### config.mk
export PLATFORM = asap7
export DESIGN_NAME = ebpc_dec_merge
export DESIGN_NICKNAME = d
export VERILOG_FILES = /design/src/rtl/ebpc_dec_merge.sv
export SDC_FILE = /design/constraint.sdc
export NUM_CORES = 1
export LEC_CHECK = 0
export BUFFER_PORTS_ARGS = -buffer_cell BUFx2_ASAP7_75t_R
export CAP_MARGIN = 20
export CORE_UTILIZATION = 44
export CORNER = BC
export CTS_BUF_LIST = BUFx16f_ASAP7_75t_R
export DETAILED_ROUTE_END_ITERATION = 8
export PLACE_DENSITY = 0.8
export SYNTH_ARGS = -nofsm -noshare
export SYNTH_HDL_FRONTEND = slang
export SYNTH_SLANG_ARGS = --single-unit
### constraint.sdc
# times in ps, capacitances in fF
create_clock -name clk_i -period 140 [get_ports clk_i]
set_input_delay 0 -clock clk_i [delete_from_list [all_inputs] [get_ports clk_i]]
set_output_delay 0 -clock clk_i [all_outputs]
set_load 5 [all_outputs]
### src/rtl/ebpc_dec_merge.sv
// EBPC decoder merge stage: rebuilds the original element stream from the
// decoded zero/nonzero flag stream and the BPC nonzero value stream, and
// swallows the zero padding that completes the final BPC block of a stream.
module ebpc_dec_merge #(
    parameter int DATA_W     = 8,
    parameter int BLOCK_SIZE = 8
) (
    input  logic              clk_i,
    input  logic              rst_i,
    input  logic              znz_i,
    input  logic              znz_last_i,
    input  logic              znz_vld_i,
    output logic              znz_rdy_o,
    input  logic [DATA_W-1:0] bpc_data_i,
    input  logic              bpc_vld_i,
    output logic              bpc_rdy_o,
    output logic [DATA_W-1:0] data_o,
    output logic              last_o,
    output logic              vld_o,
    input  logic              rdy_i,
    output logic              idle_o
);

    localparam int CNT_W = $clog2(BLOCK_SIZE);

    typedef enum logic {
        RUN   = 1'b0,
        DRAIN = 1'b1
    } state_t;

    state_t            state_q;
    state_t            state_d;

    // Position inside the current BPC block; wraps naturally since
    // BLOCK_SIZE is a power of two.
    logic [CNT_W-1:0]  blk_cnt_q;
    logic [CNT_W-1:0]  blk_cnt_inc;
    logic              cnt_en;

    // Output register load request and payload.
    logic              out_free;
    logic              load;
    logic [DATA_W-1:0] load_data;
    logic              load_last;

    // Output register (stage p1).
    logic [DATA_W-1:0] data_p1;
    logic              last_p1;
    logic              vld_p1;

    assign blk_cnt_inc = blk_cnt_q + CNT_W'(1);
    assign out_free    = ~vld_p1 | rdy_i;

    // Next-state, handshake and output-load decisions.
    always_comb begin
        state_d   = state_q;
        znz_rdy_o = 1'b0;
        bpc_rdy_o = 1'b0;
        load      = 1'b0;
        load_data = '0;
        load_last = 1'b0;
        cnt_en    = 1'b0;

        case (state_q)
            RUN: begin
                if (znz_vld_i && out_free) begin
                    if (!znz_i) begin
                        // Zero element: reinserted without touching BPC.
                        znz_rdy_o = 1'b1;
                        load      = 1'b1;
                        load_last = znz_last_i;
                        if (znz_last_i && (blk_cnt_q != '0)) begin
                            state_d = DRAIN;
                        end
                    end else if (bpc_vld_i) begin
                        // Nonzero element: flag and value consumed together,
                        // otherwise both sides stall.
                        znz_rdy_o = 1'b1;
                        bpc_rdy_o = 1'b1;
                        load      = 1'b1;
                        load_data = bpc_data_i;
                        load_last = znz_last_i;
                        cnt_en    = 1'b1;
                        if (znz_last_i && (blk_cnt_inc != '0)) begin
                            state_d = DRAIN;
                        end
                    end
                end
            end

            DRAIN: begin
                // Discard block padding until the block boundary.
                bpc_rdy_o = 1'b1;
                if (bpc_vld_i) begin
                    cnt_en = 1'b1;
                    if (blk_cnt_inc == '0) begin
                        state_d = RUN;
                    end
                end
            end

            default: begin
                state_d = RUN;
            end
        endcase
    end

    // State and block counter registers.
    always_ff @(posedge clk_i) begin
        if (rst_i) begin
            state_q   <= RUN;
            blk_cnt_q <= '0;
        end else begin
            state_q <= state_d;
            if (cnt_en) begin
                blk_cnt_q <= blk_cnt_inc;
            end
        end
    end

    // ---- stage p1: single-entry output register ----
    // Load on accept, clear on pop without load, hold while stalled.
    always_ff @(posedge clk_i) begin
        if (rst_i) begin
            vld_p1  <= 1'b0;
            data_p1 <= '0;
            last_p1 <= 1'b0;
        end else if (load) begin
            vld_p1  <= 1'b1;
            data_p1 <= load_data;
            last_p1 <= load_last;
        end else if (rdy_i) begin
            vld_p1  <= 1'b0;
        end
    end

    assign data_o = data_p1;
    assign last_o = last_p1;
    assign vld_o  = vld_p1;
    assign idle_o = (state_q == RUN) && (blk_cnt_q == '0) && !vld_p1;

endmodule
==> Word-level counts from Yosys, hierarchy flattened <==
Index checks and enable logic that the tools add are counted.
{ "word_totals": {"regBits": 14, "in_bits": 15} }
{ "classes": {"n_addsub": 1, "n_mux": 26, "n_bitwise": 3, "reduce_logical": 11} }
{ "op_table": {"columns": ["operator", "n"], "rows": [
  ["8-bit two-way mux", 4],
  ["1-bit two-way mux", 19],
  ["3-bit logical NOT", 2],
  ["1-bit case mux with 2 select lines", 3],
  ["3-bit nonzero test", 2],
  ["1-bit logical AND", 5],
  ["3-bit by 1-bit adder with 3-bit output (second input constant)", 1],
  ["1-bit NOT", 2],
  ["2-bit nonzero test", 1],
  ["1-bit logical NOT", 1],
  ["1-bit OR", 1]
]} }

==> Longest topological paths before layout <==
Gate-level depths: netlist (run 1).
{ "depth": {"word_depth": 8, "ltp_mapped": 5, "mapped_depth_nobuf": 5} }

==> Worst setup path before layout (run 1) <==
Ideal clock, no wire load.
{ "synth_timing": {"path_kind": "reg2reg", "startpoint": "reg vld_p1, in the netlist vld_o", "endpoint": "reg last_p1, in the netlist last_o", "arrival_ps": 141.9, "setup_slack_ps": -16.8, "stages_incl_launch_ff": 6, "period_less_slack_ps": 156.8, "cell_sequence": "DFFHQNx1 > OA211x2 > OAI21x1 > INVx3 > AND3x1 > OR2x2"} }
{ "synth_between": {"elab_chain_len": 5} }
{ "synth_rtl": {"columns": ["element", "line", "source"], "rows": [
  ["start, declared", "49", "logic vld_p1;"],
  ["start signal, assigned", "125", "vld_p1 <= 1'b0;"],
  ["start signal, assigned", "129", "vld_p1 <= 1'b1;"],
  ["start signal, assigned", "133", "vld_p1 <= 1'b0;"],
  ["1-bit NOT", "52", "assign out_free = ~vld_p1 | rdy_i;"],
  ["1-bit OR", "52", null],
  ["1-bit logical AND", "66", "if (znz_vld_i && out_free) begin"],
  ["1-bit two-way mux (2 in series)", null, null],
  ["net znz_rdy_o", "13", "output logic znz_rdy_o,"],
  ["end signal, assigned", "131", "last_p1 <= load_last;"],
  ["end, declared", "48", "logic last_p1;"]
]} }
The timed path passes the listed nets, and every way through them passes these cells.
A chain may end at the register's enable or synchronous reset.

==> Worst setup path after layout (run 1) <==
{ "layout_timing": {"startpoint": "reg vld_p1, in the netlist vld_o", "endpoint": "reg blk_cnt_q[1]"} }
{ "layout_between": {"elab_chain_len": 5} }
{ "layout_rtl": {"columns": ["element", "line", "source"], "rows": [
  ["1-bit NOT", "52", null],
  ["1-bit OR", "52", null],
  ["1-bit logical AND", "66", null],
  ["1-bit two-way mux", "66", null],
  ["1-bit case mux with 2 select lines", "64", "case (state_q)"],
  ["end signal, assigned", "116", "blk_cnt_q <= blk_cnt_inc;"],
  ["end, declared", "36", "logic [CNT_W-1:0] blk_cnt_q;"]
]} }
No other way between the ends.

==> results of run 1 <==
## cells in the mapped netlist, drive strengths merged
cell and count:
OAI21 1, XNOR2 2, OR2 1, NOR2 11, OA21 4, DFFHQN 14, AO32 7, AND3 4
AND4 1, AO21 2, BUF 2, AND2 4, INV 17, OR5 1, OA211 7, OR4 1
## routing by layer
metal  global-route usage (%)  vias up  wire (µm)
M6                          0        0          0
M5                       2.59        0          9
M2                       11.7      421         75
M1                          -      360          -
M4                       3.11       13         26
M7                          0        -          0
M3                       10.8       49         85
## repair_timing
item / CTS / global route
pin swaps: 4 / 3
endpoints found under the hold margin: 10 / 0
endpoints found under the setup margin: 4 / 13
setup buffers: 1 / 0
resized for setup: 3 / 3
hold buffers: 12 / 0
## critical path, delay by kind of cell, from the launching register on
kind | cells | cell delay (ps)
AO/OA/AOI/OAI | 2 | 54
XOR/XNOR | 1 | 21
AND/OR/NAND/NOR | 1 | 14
flip-flops | 1 | 44
## state kept, by name, indices dropped and copies added, names as in the netlist
| signal | count |
|---|---|
| data_o | 8 |
| vld_o | 1 |
| state_q | 1 |
| last_o | 1 |
| blk_cnt_q | 3 |
## cells by family (layout without fill, tap and decap cells)
logic type / after synthesis / count (layout) / synth area share (%)
buf+inv: 19 / 64 / 9.58
flops: 14 / 14 / 41.9
xor+xnor: 2 / 2 / 3.29
compound gates: 21 / 21 / 24.0
simple gates: 23 / 23 / 21.3
## stage by stage
stage,worst slack (ps),std cells,area [µm²],total power (W)
after floorplan,-16.1,79,9.74,0.000217
after global placement,-6.82,141,12.9,0.000243
after detailed placement,-9.06,141,12.9,0.000243
after CTS,-3.99,158,14.9,0.000520
after global routing,-5.72,158,15.0,0.000530
final,-2.89,158,15.0,0.000519
## area by class of cell
| cell class | instances | share of cell area (%) |
|---|---|---|
| clock buffers | 3 | 6.41 |
| clock inverters | 1 | 0.389 |
| inverters | 17 | 5.15 |
| multi-input cells | 46 | 31.9 |
| flip-flops and latches | 14 | 27.3 |
| well taps | 34 | 6.61 |
| repair buffers | 43 | 22.3 |
## power by group through the flow
stage / logic, W / clock network [W] / registers [W]
3_3_place_gp: 0.0000736 / 0 / 0.000169
5_1_grt: 0.0000890 / 0.000274 / 0.000167
6_report: 0.0000857 / 0.000266 / 0.000167
4_1_cts: 0.0000845 / 0.000268 / 0.000167
2_1_floorplan: 0.0000474 / 0 / 0.000169
3_5_place_dp: 0.0000739 / 0 / 0.000170
## path summary, 6_finish.rpt
path	startpoint	to	slack (ps)	cells past startpoint
max	vld_o$_SDFFE_PP0P_	blk_cnt_q[1]$_SDFFE_PP0P_	-3	4
min	bpc_data_i[4]	data_o[4]$_SDFFE_PP0P_	-0.02	3
max reg2reg	vld_o$_SDFFE_PP0P_	blk_cnt_q[1]$_SDFFE_PP0P_	-3	4
min reg2reg	data_o[3]$_SDFFE_PP0P_	data_o[3]$_SDFFE_PP0P_	48	2
==> summary.md, run 1 <==
| Metric | Value |
|---|---|
| Status | `finished with violations` |
| Failing checks | `hold timing, setup timing` |
| Core area | `21.3 µm²` |
| Max-Cap Viols | `0` |
| Synth area leader | `DFFHQNx1` |
| Final HPWL DP | `about 140 µm` |
| DR pass1 iterations | `3` |
| Power share of the combinational group | `16.5%` |
| GRT overflow | `0` |
| Crit-path cells | `OA211x2 -> OA211x2 -> XNOR2x2 -> AND2x2` |
| ANT nets after route | `0` |
| Area occupied by multi-input gates | `4.78 µm²` |
| Fin crit share | `102%` |
| Most used cells in the layout excluding fill and tap cells | `BUFx2 (37), INVx1 (16), DFFHQNx1 (13), NOR2x1 (11)` |
| CTS Sinks | `14` |
| Antenna diode count | `0` |
| Max-Slew Margin vs Limit | `81.9%` |
| PD cells | `34,600 mW/mm²` |
| Layout filler cell count | `102` |
| Finished Core Util | `70.4%` |
| Commonest non-fill, non-tap cell in the layout | `BUFx2` |
| Die area | `44.9 µm²` |
| NumNets Final | `140` |
| CTS Root Cell | `BUFx16f` |
| Sw Ratio | `22.6%` |
| Post-Syn Area | `9.74 µm²` |
| Max Fclk | `7000 MHz` |
| Worst VDD drop | `15.6 mV` |
| Clock skew | `between 1.5 and 2 ps` |
| Largest fanout on the critical path | `5` |
| Fin. max-slew vios | `0` |
| Num rows | `17` |
| Worst-skew pair later-pin latency | `between 20 and 30 ps` |
| Slew @ Worst Pin | `between 50 and 60 ps` |
| Critical path type | `register to register` |
| Top cells by area, synth | `DFFHQNx1 (42%), NOR2x1 (9.9%), AO32x1 (8.4%)` |
| Hold Slack | `-0.0246 ps` |
| Synthesized flop and latch total | `14` |
| Chip height | `between 6 and 7 µm` |
| Min cycle time layout | `between 100 and 150 ps` |
| Cell variety after synth | `18` |
| Routed WL | `196 µm` |
| Unrepaired setup endpoints after global routing | `yes` |
| CTS Buffer Depth | `2` |
| Yosys warns | `1` |
| Final Worst Setup Slack | `-2.89 ps` |
| I/O pin count | `28` |
| Avg WL per Cell | `1.24 µm` |
| Fin. Hold Viols | `1` |
| Int Pwr | `0.000402 W` |
| First-pass GRT wire length | `327 µm` |
| Largest net degree at the start of global routing | `15` |
| Iteration-0 DRC Markers | `15` |
| Crit path launch type | `register` |
| Setup TNS | `-7.32 ps` |
| Sequential group share of total power | `32.1%` |
| Via count | `843` |
| CP Capture Type | `register` |
| Switching power | `~0.00012 W` |
| Vias in the first global route | `between 800 and 900` |
| Average size of a mapped cell | `0.123 µm²` |
| DRC | `0` |
| Yosys top cell area share | `about two fifths` |
| Slowest-stage cell, CP | `DFFHQNx1` |
| CTS Buf Count | `3` |
| Gr usage total | `approximately 5.7%` |
| Syn nets | `94` |
| Post-Syn Instances | `79` |
| GPL Wtd Cong | `0.495` |
| Critical Path AT | `162 ps` |
| Clk pwr share | `51.3%` |
| Die W | `6.70 µm` |
| CTS tree | `done` |
| Seq/Total Area, Yosys | `41.9%` |
| Clock transition at path regs | `approximately 7.3 ps` |
| Via density | `between 5 and 6` |
| Worst stage delay on the critical path | `44 ps` |
| Initial Util | `between 40% and 50%` |
| FF/Latch Area | `around 4.1 µm²` |
| Htree depth | `1` |
| LEAKAGE | `9.40 nW` |
| Area grow syn2layout | `54.0%` |
| Share of cells above drive strength 1 | `54.0%` |
| Final setup violation count | `4` |
| HP Class | `primary input to register` |
| Data required, critical path | `159 ps` |
| CP most frequent cell | `OA211x2` |
| IO buf count | `27` |
Power figures use the tool's default switching activity.
==> run 2, diff against run 1 <==
- ABC_AREA: unset -> 1
- CORE_UTILIZATION: 44 -> 46
==> run 2 against run 1 <==
  * Hold slack improved by 4.0 ps
  * Sequential power barely moved
  * Clock-buffer cell count did not move
  * Non-clock buffer count up 11
  * Synthesized area up 27%
  * Largest cell class unchanged
  * Clock power fell by 3%
  * Setup slack better by 2.3 ps
  * Largest power group unchanged
  * Clock skew decreased by 0.87 ps
  * First-iteration DRC count fell by 40%
  * The flow finishes with violations (setup timing)
==> summary.md, run 2 <==
| Metric | Value |
|---|---|
| PD cells | `29,400 mW/mm² (-15%)` |
| CTS Sinks | `14 (unchanged)` |
| Fin. Hold Viols | `0 (-1)` |
| Min cycle time layout | `141 ps (-2.35 ps)` |
| Data required, critical path | `162 ps (+3 ps)` |
| DR pass1 iterations | `2 (-1)` |
| First-pass GRT wire length | `402 µm (+23%)` |
| GRT overflow | `0 (unchanged)` |
| I/O pin count | `28 (unchanged)` |
| Max-Cap Viols | `0 (unchanged)` |
| Num rows | `18 (+1)` |
| Async S/R FF share, synth | `0% (unchanged)` |
| Max Fclk | `7120 MHz (+1.7%)` |
| CP top delay family | `buffers and inverters` |
| Slew @ Worst Pin | `54.6 ps (-3.18 ps)` |
| Reg-to-reg endpoint | `data_o[6]$_SDFFE_PP0P_` |
| Crit Reg-Reg Startpoint | `state_q$_SDFF_PP0_` |
| Most used cells in the layout excluding fill and tap cells | `BUFx2 (37), INVx1 (21), AOI21x1 (16), OAI21x1 (14), DFFHQNx1 (14)` |
| Setup TNS | `-0.548 ps (+6.77 ps)` |
| Dpl cell area | `15.6 µm² (+21%)` |
| Gr usage total | `6.18% (+0.46 points)` |
| HP Class | `primary input to register` |
| Post-Syn Area | `12.4 µm² (+27%)` |
| Synthesized flop and latch total | `14 (unchanged)` |
| IO buf count | `27 (unchanged)` |
| Die W | `7.19 µm (+7.2%)` |
| ANT nets after route | `0 (unchanged)` |
| CTS tree | `done` |
| WHS Endpoint | `last_o$_SDFFE_PP0P_` |
| Crit path launch type | `register` |
| Clock skew | `0.863 ps (-0.869 ps)` |
| WHS Path Cells | `4 (+1)` |
| Critical path type | `register to register` |
| Chip height | `7.19 µm (+7.2%)` |
| CTS Buf Count | `3 (unchanged)` |
| Pre-CTS setup slack | `6.41 ps (+15.5 ps)` |
| M3 wire length | `131 µm (+54%)` |
| Die area | `51.7 µm² (+15%)` |
| CTS Buffer Depth | `2 (unchanged)` |
| Yosys warns | `1 (unchanged)` |
| GPL Wtd Cong | `0.458 (-7.4%)` |
| DRC | `0 (unchanged)` |
| Synth top cells by count | `INVx1 (21), AOI21x1 (16), DFFHQNx1 (14), OAI21x1 (14), NAND3x1 (8)` |
| Top cells by area, synth | `DFFHQNx1 (33%), AOI21x1 (15%), OAI21x1 (13%)` |
| Share of cells above drive strength 1 | `42.1% (-12 points)` |
| Max reg flops | `8 (unchanged)` |
| Cell area after layout | `18.4 µm² (+23%)` |
| Fin. max-slew vios | `0 (unchanged)` |
| Area grow syn2layout | `48.8%` |
| Layout filler cell count | `116 (+14%)` |
| Htree depth | `1 (unchanged)` |
| Hold Crit Start | `znz_last_i` |
| Seq/Total Area, Yosys | `32.9% (-9.0 points)` |
| Yosys top cell area share | `32.9% (-9.0 points)` |
| Slowest-stage cell, CP | `DFFHQNx1` |
| Antenna diode count | `0 (unchanged)` |
| M2 wire length | `86 µm (+15%)` |
| Vias in the first global route | `1,031 (+25%)` |
| Largest fanout on the critical path | `4 (-1)` |
| Status | `finished with violations` |
| Pwr Total | `0.000543 W (+4.7%)` |
| Final HPWL DP | `185 µm (+29%)` |
| Final Worst Setup Slack | `-0.548 ps (+2.35 ps)` |
| Flop-to-flop setup slack | `-0.5 ps (+2 ps)` |
| WL M4 | `22 µm (-15%)` |
| Unrepaired setup endpoints after global routing | `yes` |
| Clock transition at path regs | `7 ps (about the same)` |
| Average size of a mapped cell | `0.125 µm² (+1.5%)` |
| CP Capture Type | `register` |
| Max-Slew Margin vs Limit | `82.9% (+0.99 points)` |
| Cell variety after synth | `16 (-2)` |
| Avg WL per Cell | `1.36 µm (+9.3%)` |
| Iteration-0 DRC Markers | `9 (-6)` |
| WP buf/inv | `3 (+3)` |
| Syn nets | `114 (+21%)` |
| Largest net degree at the start of global routing | `13 (-2)` |
| Via density | `5.47 (+2.6%)` |
| Most used DFF post-synth | `DFFHQNx1` |
| Final setup violation count | `1 (-3)` |
| Worst VDD drop | `19.3 mV (+24%)` |
| Top-count cell post-synth | `INVx1` |
| Core area | `24.9 µm² (+17%)` |
| Commonest non-fill, non-tap cell in the layout | `BUFx2` |
| CP most frequent cell | `BUFx3` |
| Post-Syn Instances | `99 (+25%)` |
| Fin crit share | `100% (-1.7 points)` |
| Synth area leader | `DFFHQNx1` |
| Worst stage delay on the critical path | `44 ps (about the same)` |
| Via count | `1,029 (+22%)` |
| Failing checks | `setup timing` |
| Routed WL | `255 µm (+30%)` |
| CTS Root Cell | `BUFx16f` |
| Initial Util | `49.7% (+4.0 points)` |
| LEAKAGE | `11.6 nW (+24%)` |
| Crit-path cells | `INVx1 -> AO21x2 -> BUFx3 -> BUFx3 -> OAI21x1 -> AOI21x1` |
| NumNets Final | `169 (+21%)` |
| Worst R2R Path Depth | `6 (+2)` |
| Critical Path AT | `163 ps (about the same)` |
| Worst-skew pair later-pin latency | `27 ps (about the same)` |
-- run 2: cell count changes in the layout (fill, tap and decap cells not counted), sizes merged, moves of 4 or more --
cell   change
NAND2      +7
BUF       +11
OAI21     +13
AOI21     +16
AND3       -4
OA211      -7
NAND3      +8
AO32       -7
-- run 2: cell type report --
type                       count  area (µm²)  area share, %
clock buffer                   3       0.962           5.22
inverter                      21       0.919           4.98
multi-input combinational     60        6.95           37.7
sequential                    14        4.08           22.1
tap                           36        1.05           5.69
timing repair buffer          54        4.48           24.3
-- run 2: worst reg2reg max path: cells and delay by family (launching register included) --
kind	cells	stage delay, ps
buf+inv	3	47
flops	1	44
compound gates	3	44
-- run 2: kinds of logic (layout without fill, tap and decap cells) --
family	count (synthesis)	after routing	share of synthesized area (%)
AOI/OAI and AO/OA	33	33	30.5
xor gates and xnor gates	1	1	1.29
buffers and inverters	25	78	11.1
DFF	14	14	32.9
and+or+nand+nor	26	26	24.2
-- run 2: stage by stage --
step / hold slack (ps) / cells / util [%]
4_1_cts: 5.38 / 182 / 71.5
3_5_place_dp: 19.4 / 164 / 62.6
6_report: 4.01 / 188 / 74.0
3_3_place_gp: 19.2 / 164 / 62.6
5_1_grt: 5.49 / 188 / 74.0
2_1_floorplan: -5.27 / 99 / -
-- run 2: where the power goes --
part | switching [W] | internal (W)
clock | 0.0000642 | 0.000195
sequential | 0.00000355 | 0.000161
combinational | 0.0000659 | 0.0000535
-- run 2: layer usage --
layer	global-route usage, %	vias up	part of all wire [%]
M7	0	-	0
M6	0	0	0
M5	2.51	0	5.9
M4	3.36	22	8.6
M3	13.9	55	51
M2	10.2	531	34
M1	-	421	-
-- run 2: worst max-delay path by stage --
stage                       start  cells after the start                         to  slack [ps]
2_1_floorplan  vld_o$_SDFFE_PP0P_                      5  blk_cnt_q[0]$_SDFFE_PP0P_           2
3_3_place_gp   state_q$_SDFF_PP0_                      5     data_o[0]$_SDFFE_PP0P_           9
3_5_place_dp   vld_o$_SDFFE_PP0P_                      5        last_o$_SDFFE_PP0P_           6
4_1_cts        vld_o$_SDFFE_PP0P_                      4                  znz_rdy_o         0.6
5_1_grt        state_q$_SDFF_PP0_                      6     data_o[6]$_SDFFE_PP0P_          -5
6_report       state_q$_SDFF_PP0_                      6     data_o[6]$_SDFFE_PP0P_        -0.5
-- run 2: repair_timing --
item,4_1_cts,5_1_grt
endpoints found under the setup margin,2,4
resized for setup,6,4
pin swaps,1,0
cloned,0,1
hold buffers,13,0
setup buffers,3,6
endpoints found under the hold margin,13,0
==> run 3, diff against run 2 <==
- HOLD_SLACK_MARGIN: unset -> 6.0
- SLEW_MARGIN: unset -> 5
==> run 3 against run 2 <==
  * The flow now finishes without violations
  * Largest power group unchanged
  * Largest cell class unchanged
  * Register-to-register slack improved by 2 ps
  * Critical path type unchanged
  * Via count decreased by 0.29%
  * Hold slack improved by 3.8 ps
  * Highest routed layer unchanged
==> summary.md, run 3 (synthesized netlist as in run 2, its figures left out) <==
| Metric | Value |
|---|---|
| FF/Latch Area | `4.08 µm² (unchanged)` |
| Finished Core Util | `76.4% (+2.4 points)` |
| GRT overflow | `0 (unchanged)` |
| DR pass1 iterations | `3 (+1)` |
| Via density | `5.23 (-4.4%)` |
| WL M4 | `20 µm (-9.1%)` |
| Layout filler cell count | `113 (-2.6%)` |
| Slew @ Worst Pin | `55.0 ps (+0.402 ps)` |
| Critical Path Source | `state_q$_SDFF_PP0_` |
| Critical path type | `register to register` |
| CP Capture Type | `register` |
| Top sig layer | `M5` |
| Worst-skew pair later-pin latency | `27 ps (about the same)` |
| Die area | `51.7 µm² (unchanged)` |
| Data required, critical path | `163 ps (about the same)` |
| Unrepaired setup endpoints after global routing | `yes` |
| LEAKAGE | `12.0 nW (+3.3%)` |
| Final HPWL DP | `185 µm (unchanged)` |
| GPL Wtd Cong | `0.458 (unchanged)` |
| HP Class | `primary input to register` |
| PD cells | `28,800 mW/mm² (-2.3%)` |
| Largest fanout on the critical path | `9 (+5)` |
| Most used cells in the layout excluding fill and tap cells | `BUFx2 (44), INVx1 (21), AOI21x1 (16), OAI21x1 (14), DFFHQNx1 (14)` |
| Commonest non-fill, non-tap cell in the layout | `BUFx2` |
| Antenna diode count | `0 (unchanged)` |
| Hold Slack | `7.80 ps (+3.79 ps)` |
| Crit path launch type | `register` |
| Status | `completed` |
| Iteration-0 DRC Markers | `23 (+14)` |
| Fin. max-slew vios | `0 (unchanged)` |
| Critical Path AT | `161 ps (about the same)` |
| Cell area after layout | `19.0 µm² (+3.2%)` |
| Die W | `7.19 µm (unchanged)` |
| Vias in the first global route | `1,055 (+2.3%)` |
| Core area | `24.9 µm² (unchanged)` |
| NumNets Final | `177 (+4.7%)` |
| Worst VDD drop | `19.5 mV (+1.2%)` |
| Htree depth | `1 (unchanged)` |
| Clock skew | `0.750 ps (-0.112 ps)` |
| Max reg flops | `8 (unchanged)` |
| ANT nets after route | `0 (unchanged)` |
| Min cycle time layout | `139 ps (-1.92 ps)` |
| Avg WL per Cell | `1.28 µm (-5.6%)` |
| Routed WL | `251 µm (-1.6%)` |
| I/O pin count | `28 (unchanged)` |
| First-pass GRT wire length | `412 µm (+2.5%)` |
| Initial Util | `49.7% (unchanged)` |
| Crit Reg-Reg Startpoint | `state_q$_SDFF_PP0_` |
| Chip height | `7.19 µm (unchanged)` |
| Area occupied by multi-input gates | `6.95 µm² (unchanged)` |
| Area grow syn2layout | `53.6%` |
| Num rows | `18 (unchanged)` |
| Share of cells above drive strength 1 | `45.0% (+2.9 points)` |
| Final setup violation count | `0 (-1)` |
| Hold Crit Start | `bpc_data_i[2]` |
| Dpl cell area | `15.6 µm² (unchanged)` |
| Clock transition at path regs | `7 ps (about the same)` |
| IO buf count | `27 (unchanged)` |
| Via count | `1,026 (-0.29%)` |
| Fin. Hold Viols | `0 (unchanged)` |
| Gr usage total | `6.28% (+0.10 points)` |
| M2 wire length | `84 µm (-2.3%)` |
| CTS Root Cell | `BUFx16f` |
| Largest net degree at the start of global routing | `13 (unchanged)` |
| Setup TNS | `0 ps (+0.548 ps)` |
| CTS Buffer Depth | `2 (unchanged)` |
| M3 wire length | `131 µm (unchanged)` |
| Max Fclk | `7210 MHz (+1.4%)` |
| Fin crit share | `99.0% (-1.4 points)` |
| DRC | `0 (unchanged)` |
| Max-Slew Margin vs Limit | `82.8% (-0.13 points)` |
| Max-Cap Viols | `0 (unchanged)` |
| CTS Sinks | `14 (unchanged)` |
| CTS tree | `done` |
| CTS Buf Count | `3 (unchanged)` |
run 3: cell types whose count changed in the layout (fill, tap and decap cells not counted), sizes merged:
| cell | previous run | this run |
|---|---|---|
| BUF | 57 | 65 |
run 3: critical path, cell delays in order (launching register included):
cell and delay, ps:
DFFHQNx1 44, INVx1 12, AO21x2 24, BUFx6f 18
OAI21x1 11, AOI21x1 9, BUFx3 15
run 3: power breakdown:
part | switching, W | leakage (nW) | internal (W) | total [W]
registers | 0.00000358 | 2.30 | 0.000161 | 0.000164
logic | 0.0000666 | 8.74 | 0.0000574 | 0.000124
clock network | 0.0000645 | 0.978 | 0.000195 | 0.000260
total | 0.000135 | 12.0 | 0.000413 | 0.000548
run 3: cell type report:
class	count	area share, %
multi-input cells	60	36.5
repair buffers	62	26.6
flip-flops and latches	14	21.4
well taps	36	5.51
clock buffers	3	5.05
inverters	21	4.82
run 3: repair_timing:
| action | CTS | global route |
|---|---|---|
| setup buffers | 3 | 7 |
| endpoints found under the hold margin | 13 | 0 |
| endpoints found under the setup margin | 2 | 4 |
| pin swaps | 1 | 3 |
| hold buffers | 20 | 0 |
| gates resized for setup | 6 | 4 |
run 3: routing by layer:
layer,vias up,track usage [%]
M7,-,0
M6,0,0
M5,0,2.35
M4,22,3.52
M3,43,14.2
M2,524,10.3
M1,437,-
run 3: final timing paths:
kind	depth (start not counted)	slack, ps	to
setup / recovery	6	1	last_o$_SDFFE_PP0P_
hold / removal	4	8	data_o[2]$_SDFFE_PP0P_
setup reg to reg	6	1	last_o$_SDFFE_PP0P_
hold reg to reg	3	44	data_o[3]$_SDFFE_PP0P_
run 3: stage by stage:
stage,std cells,total power [W],setup WS [ps]
finish,196,0.000548,1.38
global route,196,0.000560,-3.94
CTS,189,0.000538,0.622
detailed placement,164,0.000264,6.41
global placement,164,0.000263,9.13
floorplan,99,0.000235,1.93
